`config.mk`:
```
export PLATFORM = ihp-sg13g2
export DESIGN_NAME = virtual_input_sequencer
export DESIGN_NICKNAME = d
export VERILOG_FILES = /design/src/rtl/virtual_input_pkg.sv /design/src/rtl/cmd_fifo.sv /design/src/rtl/virtual_input_sequencer.sv
export SDC_FILE = /design/constraint.sdc
export NUM_CORES = 1
export LEC_CHECK = 0
export BUFFER_PORTS_ARGS = -buffer_cell sg13g2_buf_4
export CAP_MARGIN = 20
export CORE_UTILIZATION = 40
export CTS_CLUSTER_SIZE = 4
export DETAILED_ROUTE_END_ITERATION = 8
export PLACE_DENSITY = 0.59
export SKIP_CTS_REPAIR_TIMING = 1
export SYNTH_ARGS = -nofsm -noshare
export SYNTH_HDL_FRONTEND = slang
export SYNTH_SLANG_ARGS = --single-unit
```
`constraint.sdc`:
```
create_clock -name clock -period 1.4 [get_ports clock]
set_clock_uncertainty 0.1 [all_clocks]
set_input_delay 0.21 -clock clock [delete_from_list [all_inputs] [get_ports clock]]
set_output_delay 0.21 -clock clock [all_outputs]
set_load 0.1 [all_outputs]
```
`src/rtl/virtual_input_pkg.sv`:
```
// -----------------------------------------------------------------------------
// virtual_input_pkg
// Shared definitions for the virtual input sequencer: sequencer state
// encoding, decoder special codes and the command-byte decode helpers.
// -----------------------------------------------------------------------------
package virtual_input_pkg;

    typedef enum logic [1:0] {
        ST_IDLE  = 2'd0,
        ST_SETUP = 2'd1,
        ST_PULSE = 2'd2,
        ST_GAP   = 2'd3
    } seq_state_t;

    // Decoder code that resets every virtual key and switch.
    localparam logic [4:0] NUM_RESET_ALL  = 5'b11111;
    // Highest index that toggles a single virtual input.
    localparam logic [4:0] MAX_TOGGLE_IDX = 5'd21;
    // Required value of the opcode field in_data[7:5].
    localparam logic [2:0] OPCODE_MASK    = 3'b000;

    function automatic logic cmd_is_valid(input logic [7:0] b);
        return (b[7:5] == OPCODE_MASK);
    endfunction

    // Indices past the last real input are folded onto the reset-all code.
    function automatic logic [4:0] cmd_to_number(input logic [7:0] b);
        return (b[4:0] > MAX_TOGGLE_IDX) ? NUM_RESET_ALL : b[4:0];
    endfunction

endpackage

```
`src/rtl/cmd_fifo.sv`:
```
// -----------------------------------------------------------------------------
// cmd_fifo
// Small synchronous FIFO for decoded sequencer commands.
// Ports:
//   clock, reset   system clock, synchronous active-high reset
//   push, din      write din when not full (ignored while flushing)
//   pop            drop the head entry when not empty (ignored while flushing)
//   flush          empty the FIFO on this edge
//   head           current head entry (valid when !empty)
//   full, empty    status from the registered count
//   count          number of stored entries
// -----------------------------------------------------------------------------
module cmd_fifo #(
    parameter int WIDTH = 5,
    parameter int DEPTH = 4
) (
    input  logic                     clock,
    input  logic                     reset,
    input  logic                     push,
    input  logic                     pop,
    input  logic                     flush,
    input  logic [WIDTH-1:0]         din,
    output logic [WIDTH-1:0]         head,
    output logic                     full,
    output logic                     empty,
    output logic [$clog2(DEPTH):0]   count
);

    localparam int PTR_W = $clog2(DEPTH);

    logic [WIDTH-1:0] r_mem [DEPTH];
    logic [PTR_W-1:0] r_wr_ptr;
    logic [PTR_W-1:0] r_rd_ptr;
    logic [PTR_W:0]   r_count;

    logic w_push;
    logic w_pop;

    assign w_push = push & ~full  & ~flush;
    assign w_pop  = pop  & ~empty & ~flush;

    // Pointers wrap naturally because DEPTH is a power of two.
    always_ff @(posedge clock) begin
        if (reset || flush) begin
            r_wr_ptr <= '0;
            r_rd_ptr <= '0;
            r_count  <= '0;
        end else begin
            if (w_push) r_wr_ptr <= r_wr_ptr + 1'b1;
            if (w_pop)  r_rd_ptr <= r_rd_ptr + 1'b1;
            case ({w_push, w_pop})
                2'b10:   r_count <= r_count + 1'b1;
                2'b01:   r_count <= r_count - 1'b1;
                default: r_count <= r_count;
            endcase
        end
    end

    // Storage carries no reset; validity is tracked by the count alone.
    always_ff @(posedge clock) begin
        if (w_push) r_mem[r_wr_ptr] <= din;
    end

    assign head  = r_mem[r_rd_ptr];
    assign full  = (r_count == (PTR_W+1)'(DEPTH));
    assign empty = (r_count == '0);
    assign count = r_count;

endmodule

```
`src/rtl/virtual_input_sequencer.sv`:
```
// -----------------------------------------------------------------------------
// virtual_input_sequencer
// Buffers host command bytes and replays each as a setup / strobe / gap
// sequence on (number, control) so the virtual input decoder sees exactly one
// toggle per command. clear_all bypasses the queue with the reset-all code.
// Ports:
//   clock, reset          system clock, synchronous active-high reset
//   in_data, in_valid     host command byte and its valid
//   in_ready              byte accepted when in_valid & in_ready (FIFO not full)
//   clear_all             one-cycle request to reset all virtual inputs
//   number, control       decoder index and level strobe (registered)
//   busy                  sequence active or commands queued (registered)
//   cmd_error             one-cycle pulse after a malformed byte is dropped
// -----------------------------------------------------------------------------
module virtual_input_sequencer
    import virtual_input_pkg::*;
#(
    parameter int PULSE_CYCLES = 4,
    parameter int GAP_CYCLES   = 4,
    parameter int FIFO_DEPTH   = 4
) (
    input  logic       clock,
    input  logic       reset,
    input  logic [7:0] in_data,
    input  logic       in_valid,
    output logic       in_ready,
    input  logic       clear_all,
    output logic [4:0] number,
    output logic       control,
    output logic       busy,
    output logic       cmd_error
);

    localparam int CNT_MAX = (PULSE_CYCLES > GAP_CYCLES) ? PULSE_CYCLES : GAP_CYCLES;
    localparam int CNT_W   = $clog2(CNT_MAX + 1);
    localparam int FCNT_W  = $clog2(FIFO_DEPTH) + 1;

    localparam logic [CNT_W-1:0] PULSE_LAST = CNT_W'(PULSE_CYCLES - 1);
    localparam logic [CNT_W-1:0] GAP_LAST   = CNT_W'(GAP_CYCLES - 1);

    seq_state_t        r_state;
    logic [CNT_W-1:0]  r_cnt;
    logic [4:0]        r_number;
    logic              r_control;
    logic              r_busy;
    logic              r_clr_pend;
    logic              r_cmd_error;

    logic              w_take;
    logic              w_push;
    logic              w_bad;
    logic              w_pop;
    logic [4:0]        w_head;
    logic              w_full;
    logic              w_empty;
    logic [FCNT_W-1:0] w_count;
    logic [FCNT_W-1:0] w_count_nxt;

    // A byte offered on the same edge as clear_all is dropped: flush wins.
    assign w_take = in_valid & in_ready;
    assign w_push = w_take & ~clear_all &  cmd_is_valid(in_data);
    assign w_bad  = w_take & ~clear_all & ~cmd_is_valid(in_data);

    // Never pop while a clear is pending or arriving; the queue is about to
    // be flushed and the reset-all code must go out first.
    assign w_pop  = (r_state == ST_IDLE) & ~r_clr_pend & ~w_empty & ~clear_all;

    assign in_ready = ~w_full;

    cmd_fifo #(
        .WIDTH (5),
        .DEPTH (FIFO_DEPTH)
    ) u_cmd_fifo (
        .clock (clock),
        .reset (reset),
        .push  (w_push),
        .pop   (w_pop),
        .flush (clear_all),
        .din   (cmd_to_number(in_data)),
        .head  (w_head),
        .full  (w_full),
        .empty (w_empty),
        .count (w_count)
    );

    // FIFO occupancy after this edge, so busy can be registered alongside it.
    always_comb begin
        w_count_nxt = w_count;
        if (clear_all) begin
            w_count_nxt = '0;
        end else begin
            case ({w_push, w_pop})
                2'b10:   w_count_nxt = w_count + 1'b1;
                2'b01:   w_count_nxt = w_count - 1'b1;
                default: w_count_nxt = w_count;
            endcase
        end
    end

    always_ff @(posedge clock) begin
        if (reset) begin
            r_state    <= ST_IDLE;
            r_cnt      <= '0;
            r_number   <= 5'b00000;
            r_control  <= 1'b0;
            r_busy     <= 1'b0;
            r_clr_pend <= 1'b0;
        end else begin
            if (clear_all) r_clr_pend <= 1'b1;
            case (r_state)
                ST_IDLE: begin
                    if (r_clr_pend) begin
                        r_number   <= NUM_RESET_ALL;
                        r_clr_pend <= clear_all;
                        r_state    <= ST_SETUP;
                        r_busy     <= 1'b1;
                    end else if (w_pop) begin
                        r_number   <= w_head;
                        r_state    <= ST_SETUP;
                        r_busy     <= 1'b1;
                    end else begin
                        r_busy     <= (w_count_nxt != '0);
                    end
                end
                ST_SETUP: begin
                    r_state   <= ST_PULSE;
                    r_control <= 1'b1;
                    r_cnt     <= PULSE_LAST;
                    r_busy    <= 1'b1;
                end
                ST_PULSE: begin
                    r_busy <= 1'b1;
                    if (r_cnt == '0) begin
                        r_state   <= ST_GAP;
                        r_control <= 1'b0;
                        r_cnt     <= GAP_LAST;
                    end else begin
                        r_cnt <= r_cnt - 1'b1;
                    end
                end
                ST_GAP: begin
                    if (r_cnt == '0) begin
                        r_state <= ST_IDLE;
                        r_busy  <= (w_count_nxt != '0);
                    end else begin
                        r_cnt  <= r_cnt - 1'b1;
                        r_busy <= 1'b1;
                    end
                end
                default: begin
                    r_state <= ST_IDLE;
                end
            endcase
        end
    end

    always_ff @(posedge clock) begin
        if (reset) r_cmd_error <= 1'b0;
        else       r_cmd_error <= w_bad;
    end

    assign number    = r_number;
    assign control   = r_control;
    assign busy      = r_busy;
    assign cmd_error = r_cmd_error;

endmodule

```
=== After elaboration in Yosys (flattened, before gate mapping) ===
Memories as Yosys holds them, arrays and structs flattened. A register that Yosys moved wholly into a read port is not among the register bits.
Index checks and enable logic that the tools add are counted.

* Bits in writable memories: 20
* Memories: 1
* Input port bits: 12
* Register bits: 21
* Output and inout port bits: 9

* Equality and inequality tests: 12
* Mux-type cells: 27
* Bitwise logic cells: 16
* Order comparisons: 1
* Reduce and logical (&&, ||, !) cells: 15
* Add/subtract/negate cells: 5

{| class="wikitable"
|+ Memory list
! memory !! words !! width !! read ports !! clocked after memory_dff !! wr ports !! line !! text
|-
| u_cmd_fifo.r_mem || 4 || 5 || 1 || 1 || 1 || cmd_fifo.sv:31 || <nowiki>logic [WIDTH-1:0] r_mem [DEPTH];</nowiki>
|}

{| class="wikitable"
|+ Operators by type and width
! kind !! number
|-
| $mux W5 || 3
|-
| $mux W2 || 6
|-
| $pmux W3 S2 || 2
|-
| $and A1 B1 Y1 || 11
|-
| $logic_not A3 Y1 || 3
|-
| $mux W1 || 9
|-
| $mux W3 || 3
|-
| $pmux W3 S3 || 1
|-
| $eq A2 B2 Y1 const B || 4
|-
| $pmux W2 S4 || 1
|-
| $eq A2 B1 Y1 const B || 3
|-
| $ne A2 B2 Y1 const B || 3
|-
| $reduce_and A2 Y1 || 3
|-
| $reduce_bool A2 Y1 || 3
|-
| $reduce_bool A3 Y1 || 2
|-
| $sub A3 B1 Y3 const B || 2
|-
| $gt A5 B5 Y1 const B || 1
|-
| $not A1 Y1 || 5
|-
| $add A2 B1 Y2 const B || 2
|-
| $add A3 B1 Y3 const B || 1
|-
| $eq A3 B3 Y1 const B || 1
|-
| $ne A3 B2 Y1 const B || 1
|-
| $pmux W1 S3 || 1
|-
| $reduce_and A3 Y1 || 1
|-
| other kinds (4) || 4
|}

=== Logic depth before layout (Yosys ltp) ===
Gate-level depths: netlist (run 1).

* Depth in word-level cells: 12
* Mapped depth: 7
* Gate-level depth less buffers: 5

=== By module ===
From an unflattened synthesis (run 1), not the netlist that was laid out.

* Cell total of the unflattened synthesis: 197
* Area total of the unflattened synthesis: 3919.1 um2

{| class="wikitable"
|+ Modules (own cells, without submodules)
! module !! seq. area each (um2) !! area each (um2) !! cells each !! instances
|-
| cmd_fifo || 1420.7 || 2583.7 || 111 || 1
|-
| virtual_input_sequencer || 685.8 || 1335.4 || 86 || 1
|}

=== Least setup slack after synthesis (run 1) ===
OpenSTA, ideal clock, no wires.

* Path kind: input-to-reg
* Start point: input clear_all
* End point: memory u_cmd_fifo.r_mem[0][3]
* Path buffers: 0
* Setup slack: 244 ps
* Cell stages on the path: 4
* Data arrival time: 934 ps
* Cells stage by stage: nand2b_1 a21o_2 nor4_2 mux2_1

* Cells in the longest elaborated chain, start to end: 7

{| class="wikitable"
|+ RTL lines
! what !! line !! text
|-
| start, declared || virtual_input_sequencer.sv:27 || <nowiki>input logic clear_all,</nowiki>
|-
| $not A1 Y1 * || cmd_fifo.sv:39, virtual_input_sequencer.sv:61 ||
|-
| $and A1 B1 Y1 (2 in a row) || virtual_input_sequencer.sv:61 || <nowiki>assign w_push = w_take & ~clear_all & cmd_is_valid(in_data);</nowiki>
|-
| $and A1 B1 Y1 || cmd_fifo.sv:39 || <nowiki>assign w_push = push & ~full & ~flush;</nowiki>
|-
| $and A1 B1 Y1 * || cmd_fifo.sv:39 ||
|-
| $mux W1 * || cmd_fifo.sv:61 || <nowiki>if (w_push) r_mem[r_wr_ptr] <= din;</nowiki>
|-
| $mux W1 (not written as such) * || cmd_fifo.sv:61 ||
|-
| end, declared || cmd_fifo.sv:31 ||
|}

Every way passes the cells marked *; elsewhere a longest branch is shown, timed or not.

=== Worst setup path in the final report (run 1) ===
* Start point: register u_cmd_fifo.r_count[0] (netlist: u_cmd_fifo.count[0])
* End point: memory u_cmd_fifo.r_mem[1][2]

* Cells in the longest elaborated chain, start to end: 9

{| class="wikitable"
|+ RTL lines
! what !! line !! text
|-
| start, declared || cmd_fifo.sv:34 || <nowiki>logic [PTR_W:0] r_count;</nowiki>
|-
| start signal, assigned || cmd_fifo.sv:52 || <nowiki>2'b10: r_count <= r_count + 1'b1;</nowiki>
|-
| start signal, assigned || cmd_fifo.sv:53 || <nowiki>2'b01: r_count <= r_count - 1'b1;</nowiki>
|-
| start signal, assigned || cmd_fifo.sv:54 || <nowiki>default: r_count <= r_count;</nowiki>
|-
| $eq A3 B3 Y1 * || cmd_fifo.sv:65 || <nowiki>assign full = (r_count == (PTR_W+1)'(DEPTH));</nowiki>
|-
| $not A1 Y1 * || cmd_fifo.sv:39, virtual_input_sequencer.sv:68 ||
|-
| $and A1 B1 Y1 || virtual_input_sequencer.sv:60 || <nowiki>assign w_take = in_valid & in_ready;</nowiki>
|-
| $and A1 B1 Y1 (2 in a row) || virtual_input_sequencer.sv:61 ||
|-
| $and A1 B1 Y1 * (2 in a row) || cmd_fifo.sv:39 ||
|-
| $mux W1 * || cmd_fifo.sv:61 ||
|-
| $mux W1 (not written as such) * || cmd_fifo.sv:61 ||
|}

Marked as above.

==> metrics.md, run 1 <==
| Metric | Value |
|---|---|
| First-pass GRT wire length | `between 9000 and 10000 um` |
| Internal power of the cells | `0.00212 W` |
| Slowest stage cell on the critical path | `sg13g2_or4_2` |
| Critical Path Fanout Max | `7` |
| Instance area after placement | `0.00442 mm^2` |
| Post-synth top flop | `sg13g2_dfrbpq_1` |
| Filler cells | `552` |
| Nature of the critical path startpoint | `flop` |
| Multiplexer share of the synthesized area | `9.15%` |
| Clk network pwr share | `20.3%` |
| Sequential fraction of design power | `68.1%` |
| Maximum achievable frequency | `810 MHz` |
| Final Routed Wirelength | `between 5000 and 6000 um` |
| Number of design-rule violations left by the first detailed-router iteration | `69` |
| Number of antenna violations at the first check in global routing | `0` |
| DR pass1 iterations | `4` |
| Number of port buffers | `20` |
| Number of global-route vias before repair | `between 1500 and 2000` |
| Starting density of the core | `41.8%` |
| Gate count of the mapped netlist | `about 200` |
| Deepest clock path buffer count | `2` |
| XOR/XNOR share of the synthesized area | `approximately 1.9%` |
| Nature of the critical path endpoint | `flop` |
| Final Util | `49.6%` |
| Run status | `finished clean` |
| Max incr delay on CP | `260 ps` |
| Top-level port count | `21` |
| Switching component of the power | `0.000494 W` |
| Clock transition at the registers of the reported paths | `50 ps` |
| Share of the synthesized area in compound gates (AO/OA/AOI/OAI) | `8.63%` |
| Post-detailed-route count of antenna-violating nets | `0` |
| Placement Rows | `25` |
| Net switching fraction of the power | `18.9%` |
| Grt ovf | `0` |
| Total number of vias | `1553` |
| Clk Latency, worst-skew pair | `230 ps` |
| Distinct cell type count of the synthesized netlist | `38` |
| Final clock period utilization by the worst path | `88.2%` |
| Relative contribution of combinational cells to total power | `between 10 and 15%` |
| Number of warnings reported in the yosys synthesis log | `1` |
| Final instance area | `0.00459 mm^2` |
| Worst VDD drop | `5.45 mV` |
| Vias per cell | `5.61` |
| Chain of cells forming the critical path | `nor2_2 > a21o_2 > or4_2 > buf_1 > o21ai_1` |
| Routed wirelength normalized by instance count | `21.6 um` |
| Static leakage | `308 nW` |
| Power Density | `570 mW/mm^2` |
| Worst slew slack as a fraction of its limit | `89.4%` |
| Required time at the endpoint of the critical path | `1400 ps` |
| Number of max-capacitance violations reported | `0` |
| Inst Count DP | `263` |
| Hold Slack | `around 37 ps` |
| Final Non-Filler Cells | `277` |
| Proportion of synthesized chip area in sequential cells | `roughly 54%` |
| Growth of design area from synthesis to finish | `18.6%` |
| Sum of negative setup slack | `0 ps` |
| Total Routing Usage GR | `roughly 5%` |
| RePlAce Congestion | `about 0.47` |
| Number of buffers and inverters on the critical path | `1` |
| DR DRC count | `0` |
| Final HPWL from detailed placement | `4470 um` |
| Number of nets in the layout | `286` |
| Mean post-synth cell area | `19.2 um^2` |
| Share of layout cells above drive strength 1 | `15.5%` |
| Pin count of the biggest net entering global routing | `9` |
| Final setup violation count | `0` |
| Synthesis-stage register bit count | `43` |
| Final hold viol count | `0` |
| Clock buffers created by TritonCTS | `9` |
| Minimum period implied by the final worst setup slack | `1240 ps` |
| Setup repair after global routing missed its margin | `no` |
| Combinational family with the most area after synthesis | `simple AND/OR/NAND/NOR gates` |
| H-Tree Depth | `3` |
| Pins over their fanout limit | `0` |
| Antenna diodes | `0` |
| Height of the chip | `roughly 130 um` |
| Well-Tap Cells | `0` |
| Basic-gate share of the synthesized area counting and, or, nand and nor cells | `between 20% and 30%` |
| TritonCTS clock tree | `built` |
| Worst hold path class | `in2reg` |
| Overall die area | `0.0178 mm^2` |
| Arr. time, crit path | `1230 ps` |
| Worst setup path category | `reg2reg` |
| Cell area after technology mapping | `0.00387 mm^2` |
| Clock sink total | `43` |
| Commonest non-fill, non-tap cells in the layout | `sg13g2_dfrbpq_1, sg13g2_tiehi, sg13g2_buf_4` |
| Delay-heaviest family, CP | `simple AND/OR/NAND/NOR gates` |
| Slew of the pin with the lowest slew margin | `approximately 270 ps` |
| Final Max Tran Viols | `0` |
| Core Area | `0.00925 mm^2` |
| Clock root cell | `sg13g2_buf_4` |
| Width of the die | `133 um` |
## sequential cells by signal, summed over array words and instances (netlist names), named ones only
name and cells:
number 5, r_cnt 3, control 1, u_cmd_fifo.count 3, busy 1, cmd_error 1
u_cmd_fifo.r_wr_ptr 2, r_state 2, r_clr_pend 1, u_cmd_fifo.r_rd_ptr 2, u_cmd_fifo.r_mem 20
## power groups by stage
stage / sequential [W] / combinational (W) / clock, W
6_report: 0.00178 / 0.000303 / 0.000531
5_1_grt: 0.00179 / 0.000330 / 0.000606
4_1_cts: 0.00178 / 0.000306 / 0.000559
3_5_place_dp: 0.00180 / 0.000304 / 0
3_3_place_gp: 0.00180 / 0.000303 / 0
2_1_floorplan: 0.00186 / 0.000160 / 0
## metrics by stage
stage | worst slack [ps] | power (W)
floorplan | 244 | 0.00202
global placement | 113 | 0.00211
detailed placement | 80.8 | 0.00211
CTS | 115 | 0.00264
global route | 24.0 | 0.00272
finish | 165 | 0.00262
## final timing paths
check | slack [ps] | from | endpoint | cells after the start
worst max-delay path | 160 | u_cmd_fifo.count[0] | u_cmd_fifo.r_mem[1][2] | 5
worst min-delay path | 40 | reset | r_clr_pend | 2
worst max register to register | 160 | u_cmd_fifo.count[0] | u_cmd_fifo.r_mem[1][2] | 5
worst min register to register | 190 | u_cmd_fifo.r_mem[1][0] | u_cmd_fifo.r_mem[1][0] | 2
## cell usage after synthesis, types with 3 or more instances
cell type,number,area (um^2)
sg13g2_and2_1,4,36.3
sg13g2_mux2_1,9,163
sg13g2_buf_4,4,58.1
sg13g2_nor2_1,14,102
sg13g2_o21ai_1,12,109
sg13g2_nand4_1,3,32.7
sg13g2_nand2_1,14,102
sg13g2_buf_1,6,43.5
sg13g2_xnor2_1,3,43.5
sg13g2_a221oi_1,3,43.5
sg13g2_dfrbpq_1,43,2110
sg13g2_nor3_1,18,163
sg13g2_nor2b_1,9,81.6
sg13g2_inv_1,6,32.7
sg13g2_a21oi_1,14,127
sg13g2_mux4_1,5,191
sg13g2_nor4_1,3,32.7
## cell type report
class / instances / area (um^2) / share of cell area (%)
clock inverter: 5 / 27.2 / 0.593
tie: 43 / 312 / 6.80
clock buffer: 9 / 131 / 2.85
sequential: 43 / 2110 / 45.9
inverter: 7 / 39.9 / 0.870
multi-input combinational: 138 / 1590 / 34.6
timing repair buffer: 32 / 383 / 8.35
## cells by family after synthesis
family,Yosys count
AND/OR/NAND/NOR,86
flip-flops,43
AO/OA/AOI/OAI,33
buffers and inverters,19
multiplexers,14
XOR/XNOR,5
other,1
## metal layers
| metal | routed length, um | vias up | GRT usage [%] | part of all wire (%) |
|---|---|---|---|---|
| Metal1 | - | 854 | - | - |
| Metal2 | 3260 | 693 | 12.6 | 54 |
| Metal3 | 2670 | 6 | 7.84 | 45 |
| Metal4 | 51 | 0 | 0 | 0.85 |
| Metal5 | 0 | - | 0 | 0 |
Note: power is estimated with default switching activity, not from simulation.
==> inputs of run 2 (changes only) <==
--- a/config.mk
+++ b/config.mk
@@ -7,10 +7,10 @@
 export LEC_CHECK = 0
 export BUFFER_PORTS_ARGS = -buffer_cell sg13g2_buf_4
 export CAP_MARGIN = 20
-export CORE_UTILIZATION = 40
+export CORE_UTILIZATION = 50
 export CTS_CLUSTER_SIZE = 4
 export DETAILED_ROUTE_END_ITERATION = 8
-export PLACE_DENSITY = 0.59
+export PLACE_DENSITY = 0.71
 export SKIP_CTS_REPAIR_TIMING = 1
 export SYNTH_ARGS = -nofsm -noshare
 export SYNTH_HDL_FRONTEND = slang
==> metrics.md, run 2 (synthesized netlist as in run 1, its figures left out) <==
| Metric | Value |
|---|---|
| Run status | `finished clean` |
| Final HPWL from detailed placement | `4540 um` |
| Number of port buffers | `20` |
| Cell depth of the worst hold path | `2` |
| Pin count of the biggest net entering global routing | `9` |
| RePlAce Congestion | `0.497` |
| Chain of cells forming the critical path | `nor2_2 > a21o_2 > nor4_2 > buf_1 > a21oi_1` |
| Clk Latency, worst-skew pair | `230 ps` |
| Filler cells | `395` |
| First-pass GRT wire length | `9820 um` |
| Number of nets in the layout | `about 290` |
| Final clock period utilization by the worst path | `between 80% and 90%` |
| Largest register by flop count | `u_cmd_fifo.r_mem` |
| Multi-input gate area | `approximately 0.0016 mm^2` |
| TritonCTS clock tree | `built` |
| Count of cells along the worst register-to-register path | `5` |
| Nature of the critical path endpoint | `flop` |
| Placement Rows | `22` |
| Maximum achievable frequency | `805 MHz` |
| Critical Path Fanout Max | `6` |
| Minimum period implied by the final worst setup slack | `1240 ps` |
| Power Density | `around 570 mW/mm^2` |
| Width of the die | `123 um` |
| Setup repair after global routing missed its margin | `no` |
| Delay-heaviest family, CP | `simple AND/OR/NAND/NOR gates` |
| Number of antenna violations at the first check in global routing | `0` |
| Routed wirelength normalized by instance count | `21.1 um` |
| Sum of negative setup slack | `0 ps` |
| Grt ovf | `0` |
| Post-detailed-route count of antenna-violating nets | `0` |
| End of the worst register-to-register path | `u_cmd_fifo.r_mem[0][1]` |
| Footprint of the flip-flops and latches | `0.00211 mm^2` |
| Worst setup path category | `reg2reg` |
| Static leakage | `roughly 180 nW` |
| H-Tree Depth | `3` |
| Commonest non-fill, non-tap cells in the layout | `sg13g2_dfrbpq_1, sg13g2_tiehi, sg13g2_buf_4` |
| Well-Tap Cells | `0` |
| Vias per cell | `5.50` |
| Final Routed Wirelength | `5860 um` |
| Register-to-Register Setup Slack | `160 ps` |
| Worst Setup Slack post-DPL | `58.3 ps` |
| Pins over their fanout limit | `0` |
| Instance area after placement | `about 0.0044 mm^2` |
| Final Max Tran Viols | `0` |
| Required time at the endpoint of the critical path | `1410 ps` |
| Number of design-rule violations left by the first detailed-router iteration | `53` |
| Deepest clock path buffer count | `2` |
| Final hold viol count | `0` |
| Nature of the critical path startpoint | `flop` |
| Number of flip-flops under the largest register name | `20` |
| Slew of the pin with the lowest slew margin | `330 ps` |
| DR pass1 iterations | `5` |
| Overall die area | `0.0151 mm^2` |
| Share of layout cells above drive strength 1 | `14.0%` |
| Slowest stage cell on the critical path | `sg13g2_nor4_2` |
| DR DRC count | `0` |
| Clock sink total | `43` |
| Critical register-to-register path startpoint | `u_cmd_fifo.count[0]` |
| Growth of design area from synthesis to finish | `18.4%` |
| Clock buffers created by TritonCTS | `9` |
| Worst hold path class | `in2reg` |
| Worst slew slack as a fraction of its limit | `86.8%` |
| Number of global-route vias before repair | `about 1600` |
| Top-level port count | `21` |
| Total number of vias | `1528` |
| Final setup violation count | `0` |
| Final instance area | `0.00458 mm^2` |
| Clock root cell | `sg13g2_buf_4` |
| Endpoint of the worst hold-timing path | `r_cnt[1]` |
| Number of max-capacitance violations reported | `0` |
| Total Routing Usage GR | `5.84%` |
| Core Area | `around 0.0073 mm^2` |
| Arr. time, crit path | `1250 ps` |
| Worst VDD drop | `2.81 mV` |
| Clock transition at the registers of the reported paths | `~40 ps` |
| Number of buffers and inverters on the critical path | `1` |
| Antenna diodes | `0` |
| Max incr delay on CP | `300 ps` |
| Hold_sp | `reset` |
| Starting density of the core | `53.2%` |
| Final Worst Setup Slack | `158 ps` |
| Height of the chip | `about 120 um` |
## run 2: cell count changes in the layout (fill, tap and decap cells not counted), sizes merged
cell,change
buf,+1
## run 2: layout make-up
type | count | share of cell area, %
tie | 43 | 6.81
inverter | 7 | 0.871
timing repair buffer | 33 | 8.40
multi-input combinational | 138 | 34.5
clock buffer | 9 | 2.85
sequential | 43 | 46.0
clock inverter | 5 | 0.594
## run 2: worst max-delay path by stage
stage,from,to,slack (ps),cells after the start
3_3_place_gp,clear_all,u_cmd_fifo.r_mem[0][1],70,6
5_1_grt,u_cmd_fifo.count[0],number[3],1,6
2_1_floorplan,clear_all,u_cmd_fifo.r_mem[0][3],240,4
4_1_cts,u_cmd_fifo.count[0],u_cmd_fifo.r_mem[0][1],150,5
3_5_place_dp,clear_all,u_cmd_fifo.r_mem[0][1],60,6
6_report,u_cmd_fifo.count[0],u_cmd_fifo.r_mem[0][1],160,5
## run 2: where the power goes
| part | total, W | switching [W] | internal, W |
|---|---|---|---|
| Combinational | 0.000305 | 0.000181 | 0.000123 |
| Clock | 0.000523 | 0.000276 | 0.000247 |
| Sequential | 0.00178 | 0.0000304 | 0.00175 |
| Total | 0.00261 | 0.000488 | 0.00212 |
## run 2: metrics by stage
stage	util [%]	hold WS [ps]	cells	total power [W]
CTS	63.1	24.1	278	0.00263
floorplan	-	162	243	0.00202
global route	63.1	15.5	278	0.00271
finish	63.1	31.6	278	0.00261
global placement	60.9	174	264	0.00210
detailed placement	60.9	176	264	0.00211
## run 2: layer usage
layer | routed length [um] | part of all wire, % | global-route usage (%) | vias to the layer above
Metal1 | - | - | - | 857
Metal2 | 3240 | 55 | 14.6 | 652
Metal3 | 2550 | 43 | 9.40 | 19
Metal4 | 75 | 1.3 | 0 | 0
Metal5 | 0 | 0 | 0 | -
==> inputs of run 3 (changes only) <==
==> constraint.sdc (replaced) <==
create_clock -name clock -period 1.3 [get_ports clock]
set_clock_uncertainty 0.1 [all_clocks]
set_input_delay 0.195 -clock clock [delete_from_list [all_inputs] [get_ports clock]]
set_output_delay 0.195 -clock clock [all_outputs]
set_load 0.1 [all_outputs]
==> metrics.md, run 3 (synthesized netlist as in run 1, its figures left out) <==
| Metric | Value |
|---|---|
| Clock root cell | `sg13g2_buf_4` |
| Maximum achievable frequency | `837 MHz` |
| First-pass GRT wire length | `about 9700 um` |
| Width of the die | `123 um` |
| Most common cell after layout, fill and taps aside | `sg13g2_tiehi` |
| Top-level port count | `21` |
| Placement Rows | `22` |
| Number of port buffers | `20` |
| Worst setup path category | `reg2reg` |
| Max incr delay on CP | `300 ps` |
| Clock transition at the registers of the reported paths | `40 ps` |
| Final Util | `64.0%` |
| Final Max Tran Viols | `0` |
| Final HPWL from detailed placement | `about 4300 um` |
| Growth of design area from synthesis to finish | `20.1%` |
| Critical register-to-register path startpoint | `r_state[0]` |
| Setup repair after global routing missed its margin | `no` |
| Minimum period implied by the final worst setup slack | `1190 ps` |
| Pin count of the biggest net entering global routing | `9` |
| Clk Latency, worst-skew pair | `roughly 230 ps` |
| Worst slew slack as a fraction of its limit | `88.9%` |
| Total number of vias | `1525` |
| Worst VDD drop | `between 10 and 15 mV` |
| Required time at the endpoint of the critical path | `between 1000 and 1500 ps` |
| Arr. time, crit path | `~1200 ps` |
| Antenna diodes | `0` |
| Number of design-rule violations left by the first detailed-router iteration | `62` |
| Post-detailed-route count of antenna-violating nets | `0` |
| Number of nets in the layout | `290` |
| Number of max-capacitance violations reported | `0` |
| RePlAce Congestion | `0.488` |
| Count of cells along the worst register-to-register path | `4` |
| DR DRC count | `0` |
| Register-to-Register Setup Slack | `between 100 and 150 ps` |
| Commonest non-fill, non-tap cells in the layout | `sg13g2_tiehi, sg13g2_dfrbpq_1, sg13g2_buf_4` |
| Number of antenna violations at the first check in global routing | `0` |
| Height of the chip | `123 um` |
| Starting density of the core | `a little over half` |
| End of the worst register-to-register path | `u_cmd_fifo.count[1]` |
| Pins over their fanout limit | `0` |
| DR pass1 iterations | `4` |
| Nature of the critical path startpoint | `flop` |
| Largest register by flop count | `u_cmd_fifo.r_mem` |
| Filler cells | `377` |
| Well-Tap Cells | `0` |
| Core Area | `0.00726 mm^2` |
| Deepest clock path buffer count | `2` |
| Routed wirelength normalized by instance count | `20.2 um` |
| Critical Path Source | `r_state[0]` |
| Total Routing Usage GR | `approximately 5.7%` |
| Power Density | `605 mW/mm^2` |
| Hold Slack | `approximately 25 ps` |
| Share of layout cells above drive strength 1 | `~17%` |
| Number of global-route vias before repair | `about 1700` |
| Final hold viol count | `0` |
| H-Tree Depth | `3` |
| Final clock period utilization by the worst path | `approximately nine tenths` |
| Critical Path Fanout Max | `7` |
| Nature of the critical path endpoint | `flop` |
| Overall die area | `about 0.015 mm^2` |
| Vias per cell | `5.43` |
| Run status | `finished clean` |
| Grt ovf | `0` |
| Number of flip-flops under the largest register name | `20` |
| Chain of cells forming the critical path | `nor4_2 > and3_1 > nor3_1 > nor4_1` |
| Final Routed Wirelength | `5660 um` |
| Final setup violation count | `0` |
| Static leakage | `185 nW` |
| TritonCTS clock tree | `built` |
| Clock buffers created by TritonCTS | `9` |
| Worst setup path endpoint | `u_cmd_fifo.count[1]` |
| Slowest stage cell on the critical path | `sg13g2_nor4_2` |
| Clock sink total | `43` |
| Slew of the pin with the lowest slew margin | `between 200 and 300 ps` |
| Worst hold path class | `in2reg` |
run 3: cell types whose count changed in the layout (fill, tap and decap cells not counted), sizes merged:
cell	previous run	this run
buf	42	45
run 3: worst min path at each step:
| stage | from | endpoint | slack (ps) | cells after the start |
|---|---|---|---|---|
| final | reset | r_cnt[0] | 20 | 2 |
| after global routing | reset | r_cnt[0] | 10 | 2 |
| after CTS | reset | r_cnt[0] | 10 | 2 |
| after detailed placement | u_cmd_fifo.r_mem[3][1] | u_cmd_fifo.r_mem[3][1] | 180 | 2 |
| after global placement | u_cmd_fifo.r_mem[3][1] | u_cmd_fifo.r_mem[3][1] | 170 | 2 |
| after floorplan | reset | number[0] | 150 | 1 |
run 3: stage by stage:
step / total power, W / setup slack, ps / std cells / cell area, um^2 / setup TNS, ps
2_1_floorplan: 0.00218 / 152 / 243 / 4170 / 0
3_3_place_gp: 0.00227 / 73.7 / 267 / 4470 / 0
3_5_place_dp: 0.00227 / -2.27 / 267 / 4470 / -2.27
4_1_cts: 0.00283 / 51.9 / 281 / 4630 / 0
5_1_grt: 0.00292 / 8.82 / 281 / 4650 / 0
6_report: 0.00281 / 106 / 281 / 4650 / 0
run 3: final cells by class:
| class | count | area (um^2) | share of cell area [%] |
|---|---|---|---|
| Clock buffer | 9 | 131 | 2.81 |
| Tie cell | 43 | 312 | 6.72 |
| Sequential cell | 43 | 2110 | 45.4 |
| Clock inverter | 5 | 27.2 | 0.586 |
| Multi-Input combinational cell | 138 | 1600 | 34.4 |
| Timing Repair Buffer | 36 | 430 | 9.25 |
| Inverter | 7 | 39.9 | 0.859 |
run 3: where the power goes:
group,switching (W),internal [W]
Sequential,0.0000315,0.00189
Clock,0.000299,0.000266
Combinational,0.000196,0.000135
run 3: critical path: cells and delay by family, from the launching register on:
family	cells	cell delay (ps)
and+or+nand+nor	4	690
DFF	1	250
run 3: routing by layer:
layer / up-vias / GRT usage (%) / wire length, um
Metal5: - / 0 / 0
Metal4: 0 / 0 / 43
Metal3: 10 / 9.05 / 2480
Metal2: 653 / 14.3 / 3140
Metal1: 862 / - / -
